[config.mk]
export PLATFORM = ihp-sg13g2
export DESIGN_NAME = svpwm_modulator
export DESIGN_NICKNAME = d
export VERILOG_FILES = /design/src/rtl/svpwm_modulator.sv
export SDC_FILE = /design/constraint.sdc
export NUM_CORES = 2
export LEC_CHECK = 0
export ABC_AREA = 1
export BUFFER_PORTS_ARGS = -buffer_cell sg13g2_buf_4
export CELL_PAD_IN_SITES_DETAIL_PLACEMENT = 1
export CELL_PAD_IN_SITES_GLOBAL_PLACEMENT = 1
export CORE_MARGIN = 20
export CORE_UTILIZATION = 45
export CTS_CLUSTER_DIAMETER = 50
export DETAILED_ROUTE_END_ITERATION = 16
export PLACE_DENSITY_LB_ADDON = 0.08
export SETUP_SLACK_MARGIN = 0.5
export SLEW_MARGIN = 20
export SYNTH_ARGS = -nofsm -noshare
export SYNTH_HDL_FRONTEND = slang
export SYNTH_SLANG_ARGS = --single-unit
export TNS_END_PERCENT = 50
[constraint.sdc]
create_clock -name clk -period 5.5 [get_ports clk]
set_input_delay 0.825 -clock clk [delete_from_list [all_inputs] [get_ports clk]]
set_output_delay 0.825 -clock clk [all_outputs]
set_load 0.005 [all_outputs]
[src/rtl/svpwm_modulator.sv]
// ---------------------------------------------------------------------------
// svpwm_modulator
//   Turns alpha/beta voltage references into three centre-aligned PWM gate
//   signals. The datapath does an inverse Clarke transform and an optional
//   min-max zero-sequence injection, then scales each phase to a carrier
//   compare value. The FSM takes one cycle per stage:
//   IDLE -> CLARKE -> OFFSET -> SCALE -> IDLE.
//   Results sit in shadow registers. They move into the active compare
//   registers only at the carrier valley.
//
//   Optional feature: define SVPWM_MINMAX_EN to enable min-max zero-sequence
//   injection (SVPWM). When it is undefined, the offset is zero (sinusoidal
//   PWM) and the OFFSET stage still takes one cycle.
//
// Ports
//   clk, rstb          clock, asynchronous active-low reset
//   alpha, beta        signed Q(Q_BITS) voltage references, latched on start
//   start              one-cycle request; ignored unless idle
//   pwm_en             gate enable; 0 forces pwm_* low on the next edge
//   busy               FSM not idle
//   done               one-cycle pulse when new compare values are pending
//   update             one-cycle pulse when pending values became active
//   sync               high in the cycle where cnt == 0
//   cnt                triangle carrier count 0..PERIOD..0
//   cmp_a/b/c          active compare values
//   pwm_a/b/c          high-side gate signals, high while cnt < cmp_x
// ---------------------------------------------------------------------------
module svpwm_modulator #(
   parameter int D_WIDTH   = 19,
   parameter int Q_BITS    = 15,
   parameter int CNT_WIDTH = 12,
   parameter int PERIOD    = 2500
) (
   input  logic                      clk,
   input  logic                      rstb,
   input  logic signed [D_WIDTH-1:0] alpha,
   input  logic signed [D_WIDTH-1:0] beta,
   input  logic                      start,
   input  logic                      pwm_en,
   output logic                      busy,
   output logic                      done,
   output logic                      update,
   output logic                      sync,
   output logic [CNT_WIDTH-1:0]      cnt,
   output logic [CNT_WIDTH-1:0]      cmp_a,
   output logic [CNT_WIDTH-1:0]      cmp_b,
   output logic [CNT_WIDTH-1:0]      cmp_c,
   output logic                      pwm_a,
   output logic                      pwm_b,
   output logic                      pwm_c
);

   localparam int VW = D_WIDTH + 2;           // phase voltage width
   localparam int OW = VW + 1;                // offset-injected phase width
   localparam int KW = 16;                    // width of the sqrt(3)/2 constant
   localparam int BW = D_WIDTH + KW;          // beta * k product width
   localparam int PW = OW + CNT_WIDTH + 2;    // phase * PERIOD product width

   localparam logic signed [KW-1:0] K_SQRT3_2 = 16'sd28378;
   localparam logic signed [PW-1:0] PERIOD_X  = PW'(PERIOD);
   localparam logic signed [PW-1:0] HALF_X    = PW'(PERIOD / 2);
   localparam logic [CNT_WIDTH-1:0] CNT_TOP   = CNT_WIDTH'(PERIOD);
   localparam logic [CNT_WIDTH-1:0] CNT_ONE   = CNT_WIDTH'(1);
   localparam logic [CNT_WIDTH-1:0] CNT_ZERO  = {CNT_WIDTH{1'b0}};

   typedef enum logic [1:0] {
      S_IDLE   = 2'd0,
      S_CLARKE = 2'd1,
      S_OFFSET = 2'd2,
      S_SCALE  = 2'd3
   } state_t;

   state_t                   state_r, state_s;
   logic                     dir_r, dir_s;           // 1 = counting up
   logic [CNT_WIDTH-1:0]     cnt_s;
   logic signed [D_WIDTH-1:0] alpha_r, beta_r;
   logic signed [VW-1:0]     va_r, vb_r, vc_r;
   logic signed [OW-1:0]     pa_r, pb_r, pc_r;
   logic [CNT_WIDTH-1:0]     pend_a_r, pend_b_r, pend_c_r;
   logic                     pend_flag_r;
   logic signed [VW-1:0]     half_s, beta_t_s, vb_s, vc_s;
   logic signed [BW-1:0]     beta_k_s;
   logic signed [OW-1:0]     off_s, pa_s, pb_s, pc_s;
   logic                     load_s;
   logic [CNT_WIDTH-1:0]     cmp_a_s, cmp_b_s, cmp_c_s;
`ifdef SVPWM_MINMAX_EN
   logic signed [VW-1:0]     mx1_s, mx_s, mn1_s, mn_s;
   logic signed [OW-1:0]     sum_s;
`endif

   // Phase voltage -> carrier compare value, saturated to [0, PERIOD].
   function automatic logic [CNT_WIDTH-1:0] to_compare(input logic signed [OW-1:0] v);
      logic signed [PW-1:0] prod;
      logic signed [PW-1:0] t;
      prod = PW'(v) * PERIOD_X;
      t    = (prod >>> Q_BITS) + HALF_X;
      if (t[PW-1]) begin
         to_compare = CNT_ZERO;
      end else if (t > PERIOD_X) begin
         to_compare = CNT_TOP;
      end else begin
         to_compare = t[CNT_WIDTH-1:0];
      end
   endfunction

   // Carrier next count; direction turns around at PERIOD and at 0.
   always_comb begin
      cnt_s = cnt;
      dir_s = dir_r;
      if (dir_r) begin
         cnt_s = cnt + CNT_ONE;
         dir_s = (cnt != (CNT_TOP - CNT_ONE));
      end else begin
         cnt_s = cnt - CNT_ONE;
         dir_s = (cnt == CNT_ONE);
      end
   end

   // Free-running triangle carrier and valley marker.
   always_ff @(posedge clk or negedge rstb) begin
      if (!rstb) begin
         cnt   <= CNT_ZERO;
         dir_r <= 1'b1;
         sync  <= 1'b0;
      end else begin
         cnt   <= cnt_s;
         dir_r <= dir_s;
         sync  <= (cnt_s == CNT_ZERO);
      end
   end

   // FSM next state: start is only accepted in S_IDLE.
   always_comb begin
      state_s = state_r;
      case (state_r)
         S_IDLE:   state_s = start ? S_CLARKE : S_IDLE;
         S_CLARKE: state_s = S_OFFSET;
         S_OFFSET: state_s = S_SCALE;
         S_SCALE:  state_s = S_IDLE;
         default:  state_s = S_IDLE;
      endcase
   end

   // FSM state register.
   always_ff @(posedge clk or negedge rstb) begin
      if (!rstb) begin
         state_r <= S_IDLE;
      end else begin
         state_r <= state_s;
      end
   end

   // Registered status flags aligned with the state they describe.
   always_ff @(posedge clk or negedge rstb) begin
      if (!rstb) begin
         busy <= 1'b0;
         done <= 1'b0;
      end else begin
         busy <= (state_s != S_IDLE);
         done <= (state_r == S_SCALE);
      end
   end

   // Inverse Clarke; beta*k keeps full width before the Q shift.
   always_comb begin
      half_s   = VW'(alpha_r) >>> 1;
      beta_k_s = BW'(beta_r) * BW'(K_SQRT3_2);
      beta_t_s = VW'(beta_k_s >>> Q_BITS);
      vb_s     = -half_s + beta_t_s;
      vc_s     = -half_s - beta_t_s;
   end

   // Zero-sequence offset: centre the max/min envelope around zero.
   always_comb begin
`ifdef SVPWM_MINMAX_EN
      mx1_s = (va_r > vb_r) ? va_r : vb_r;
      mx_s  = (mx1_s > vc_r) ? mx1_s : vc_r;
      mn1_s = (va_r < vb_r) ? va_r : vb_r;
      mn_s  = (mn1_s < vc_r) ? mn1_s : vc_r;
      sum_s = OW'(mx_s) + OW'(mn_s);
      off_s = -(sum_s >>> 1);
`else
      off_s = {OW{1'b0}};
`endif
      pa_s = OW'(va_r) + off_s;
      pb_s = OW'(vb_r) + off_s;
      pc_s = OW'(vc_r) + off_s;
   end

   // Datapath pipeline registers, one stage per FSM state.
   always_ff @(posedge clk or negedge rstb) begin
      if (!rstb) begin
         alpha_r  <= {D_WIDTH{1'b0}};
         beta_r   <= {D_WIDTH{1'b0}};
         va_r     <= {VW{1'b0}};
         vb_r     <= {VW{1'b0}};
         vc_r     <= {VW{1'b0}};
         pa_r     <= {OW{1'b0}};
         pb_r     <= {OW{1'b0}};
         pc_r     <= {OW{1'b0}};
         pend_a_r <= CNT_ZERO;
         pend_b_r <= CNT_ZERO;
         pend_c_r <= CNT_ZERO;
      end else begin
         if ((state_r == S_IDLE) && start) begin
            alpha_r <= alpha;
            beta_r  <= beta;
         end
         if (state_r == S_CLARKE) begin
            va_r <= VW'(alpha_r);
            vb_r <= vb_s;
            vc_r <= vc_s;
         end
         if (state_r == S_OFFSET) begin
            pa_r <= pa_s;
            pb_r <= pb_s;
            pc_r <= pc_s;
         end
         if (state_r == S_SCALE) begin
            pend_a_r <= to_compare(pa_r);
            pend_b_r <= to_compare(pb_r);
            pend_c_r <= to_compare(pc_r);
         end
      end
   end

   // Valley load selects the shadow values; pwm uses next cnt/cmp so the
   // registered gate matches the count visible in the same cycle.
   always_comb begin
      load_s  = (cnt == CNT_ZERO) && pend_flag_r;
      cmp_a_s = load_s ? pend_a_r : cmp_a;
      cmp_b_s = load_s ? pend_b_r : cmp_b;
      cmp_c_s = load_s ? pend_c_r : cmp_c;
   end

   // Shadow-to-active transfer and gate outputs. A done on the valley edge
   // re-arms the flag after the old pending values have been consumed.
   always_ff @(posedge clk or negedge rstb) begin
      if (!rstb) begin
         pend_flag_r <= 1'b0;
         update      <= 1'b0;
         cmp_a       <= CNT_ZERO;
         cmp_b       <= CNT_ZERO;
         cmp_c       <= CNT_ZERO;
         pwm_a       <= 1'b0;
         pwm_b       <= 1'b0;
         pwm_c       <= 1'b0;
      end else begin
         if (state_r == S_SCALE) begin
            pend_flag_r <= 1'b1;
         end else if (load_s) begin
            pend_flag_r <= 1'b0;
         end
         update <= load_s;
         cmp_a  <= cmp_a_s;
         cmp_b  <= cmp_b_s;
         cmp_c  <= cmp_c_s;
         pwm_a  <= pwm_en & (cnt_s < cmp_a_s);
         pwm_b  <= pwm_en & (cnt_s < cmp_b_s);
         pwm_c  <= pwm_en & (cnt_s < cmp_c_s);
      end
   end

endmodule

==> summary.md <==
| Metric | Value |
|---|---|
| Worst Tran Pin Value | 421 ps |
| Layout net count | 4666 |
| Kind of critical path | flip-flop to flip-flop |
| Clk pin slew, worst setup/hold paths | 20 ps |
| Area leader, netlist | dfrbpq_1 |
| Max-fanout violation count | 0 |
| XOR/XNOR Fraction of Synth Area | 25.0% |
| Die Ht | 381 µm |
| Fill count | 8548 |
| Drt first pass iters | 4 |
| Synthesized netlist cell count | 4395 |
| CP delay by family, top | simple AND/OR/NAND/NOR gates |
| Initial core utilization | 45.7% |
| DIE AREA | 145000 µm² |
| GPL Wtd Cong | 0.472 |
| Critical Path Source Type | flip-flop |
| Vias | 26495 |
| Vias in the first global route | 27596 |
| Largest net degree at the start of global routing | 9 |
| Status | complete, no violations |
| Fmax achieved | 0.217 GHz |
| Register area share after synthesis | 23.3% |
| Main combinational cell family by area after synthesis | simple AND/OR/NAND/NOR gates |
| Tap cells | 0 |
| WP data arrival | 4780 ps |
| Proportion of synthesized area in mux cells | 0.728% |
| Root Driver | buf_16 |
| Most common cell after layout, fill and taps aside | nand2_1 |
| Most common cell on crit path | nand2_2 |
| Final hold violations | 0 |
| Dpl hpwl | 91.1 mm |
| Vias/cell | 5.69 |
| Overflow after GRT | 0 |
| Crit path capture type | flip-flop |
| Cts bufs inserted | 56 |
| Routed len/inst | 23.3 µm |
| Synth warn | 1 |
| Row count | 89 |
| First-pass GRT wire length | 170 mm |
| Most used DFF post-synth | dfrbpq_1 |
| Compound-Gate Fraction of Synth Area | 12.4% |
| Global-route usage over all layers | 9.53% |
| Initial antenna violation count | 0 |
| Antenna diodes | 0 |
| Max Slew Vio Count | 0 |
| Simple-gate portion of the synthesized area | 30.1% |
| Period utilization | 83.8% |
| Initial DRC Count | 910 |
| Cell Area, Synth | 52400 µm² |
| Clock Latency Late Sink | 290 ps |
| CTS tree | done |
| Final WL | 109 mm |
| Netlist cell types | 35 |
| Max cap viols | 0 |
| Num Clock Sinks | 249 |
| RSZ-0062 raised after global routing | yes |
| Mapped Avg Cell Area | 11.9 µm² |
| Register bit total from synthesis | 249 |
| Syn Nets | 4437 |
| Core area | 115000 µm² |
| Most frequent cells in the layout | 564 x nand2_1, 503 x xnor2_1, 458 x nor2_1, 433 x inv_1, 400 x xor2_1 |
| Max stage delay cell, worst path | dfrbpq_2 |
| Dominant cells by area after synthesis | dfrbpq_1 23%, xnor2_1 14%, xor2_1 11% |
| Critical Path RT | 5670 ps |
| Die width | 381 µm |
| Count of final setup violators | 0 |
| Worst Path Max Fanout | 7 |
| Slew HR | 83.2% |
| H-Tree Depth | 3 |
| Hold_ws | 295 ps |
| Share of the synthesized area in the top cell type | 23.3% |
| Area added between synthesis and finish | 9.92% |
| Number of remaining DRC errors | 0 |
| Io pins | 97 |
| Share of layout cells above drive strength 1 | 9.09% |
| TNS Setup | 0 ps |
| Port buffer count | 96 |
| ANT nets after route | 0 |
| Clock Tree Buf Depth | 3 |
| Core Util, Final | 50.2% |
| Multi-input logic area | 36000 µm² |
| WP buf/inv | 3 |
| Worst min-delay path category | flip-flop to flip-flop |
| FF+latch area | 12200 µm² |
| Min Tclk post-route | 4610 ps |
| Crit path largest cell delay | 210 ps |
| Skew final | 14.4 ps |
cells by family after synthesis:
family                 after synthesis
AND/OR/NAND/NOR                   1911
XOR/XNOR                           903
AO/OA/AOI/OAI                      663
buffers and inverters              648
flip-flops                         249
multiplexers                        21
metal layers:
| metal | vias to the layer above | GRT usage, % | wire length (µm) |
|---|---|---|---|
| Metal1 | 14448 | - | - |
| Metal2 | 11857 | 24.0 | 61600 |
| Metal3 | 190 | 15.0 | 45800 |
| Metal4 | 0 | 0.0290 | 1250 |
| Metal5 | - | 0 | 0 |
worst min-delay path: stages, from the launching register on:
cell and delay (ps):
dfrbpq_1 160, inv_1 50, o21ai_1 60
final timing paths:
kind                       startpoint     endpoint  slack, ps  cells past startpoint
hold reg to reg              va_r[14]     pa_r[14]        290                      2
hold / removal               va_r[14]     pa_r[14]        290                      2
setup reg to reg            beta_r[2]     vc_r[18]        890                     56
setup / recovery            beta_r[2]     vc_r[18]        890                     56
max in group asynchronous        rstb  pend_c_r[1]       3390                      7
min in group asynchronous        rstb   alpha_r[7]        740                      1
per-stage QoR:
step                area [µm²]  worst slack (ps)  instances
floorplan                52400              1410       4395
global placement         53200               560       4473
detailed placement       53200               456       4473
CTS                      56500               503       4565
global route             57600               396       4656
finish                   57600               889       4656
cell usage after synthesis, types with 10 or more instances:
master    number
nand2_1      584
xnor2_1      503
nor2_1       467
inv_1        428
xor2_1       400
a21oi_1      324
dfrbpq_1     249
nor2b_1      211
o21ai_1      198
nand3_1      173
buf_1        152
nand2b_1     128
and2_1       126
nand2_2       96
a21o_1        91
nor3_1        42
a22oi_1       27
buf_2         26
mux2_1        21
nor2_2        20
or2_1         17
nand4_1       16
inv_2         14
a221oi_1      13
buf_8         13
nand3b_1      11
nor4_1        10
timing repair:
action                                  in CTS  in global routing
hold buffers                                 0                  0
resized for setup                            0                 96
setup buffers                                2                 91
endpoints found under the setup margin       3                 46
hold endpoints to repair                     0                  0
pin swaps                                    2                 76
registers in the layout, indices dropped and copies added (netlist names), 19 cells and up:
name and cells:
pa_r 19, vb_r 20, pc_r 19, va_r 19, vc_r 19, pb_r 20, beta_r 19, alpha_r 19
area by class of cell:
class                      count  share of cell area [%]
clock buffer                  72                    5.45
clock inverter                18                   0.249
inverter                     445                    4.29
multi-input combinational   3498                    62.5
sequential                   249                    21.2
timing repair buffer         374                    6.26
Power is not shown: default switching activity piles up to over one toggle a cycle in this logic, so the estimate is an artifact.
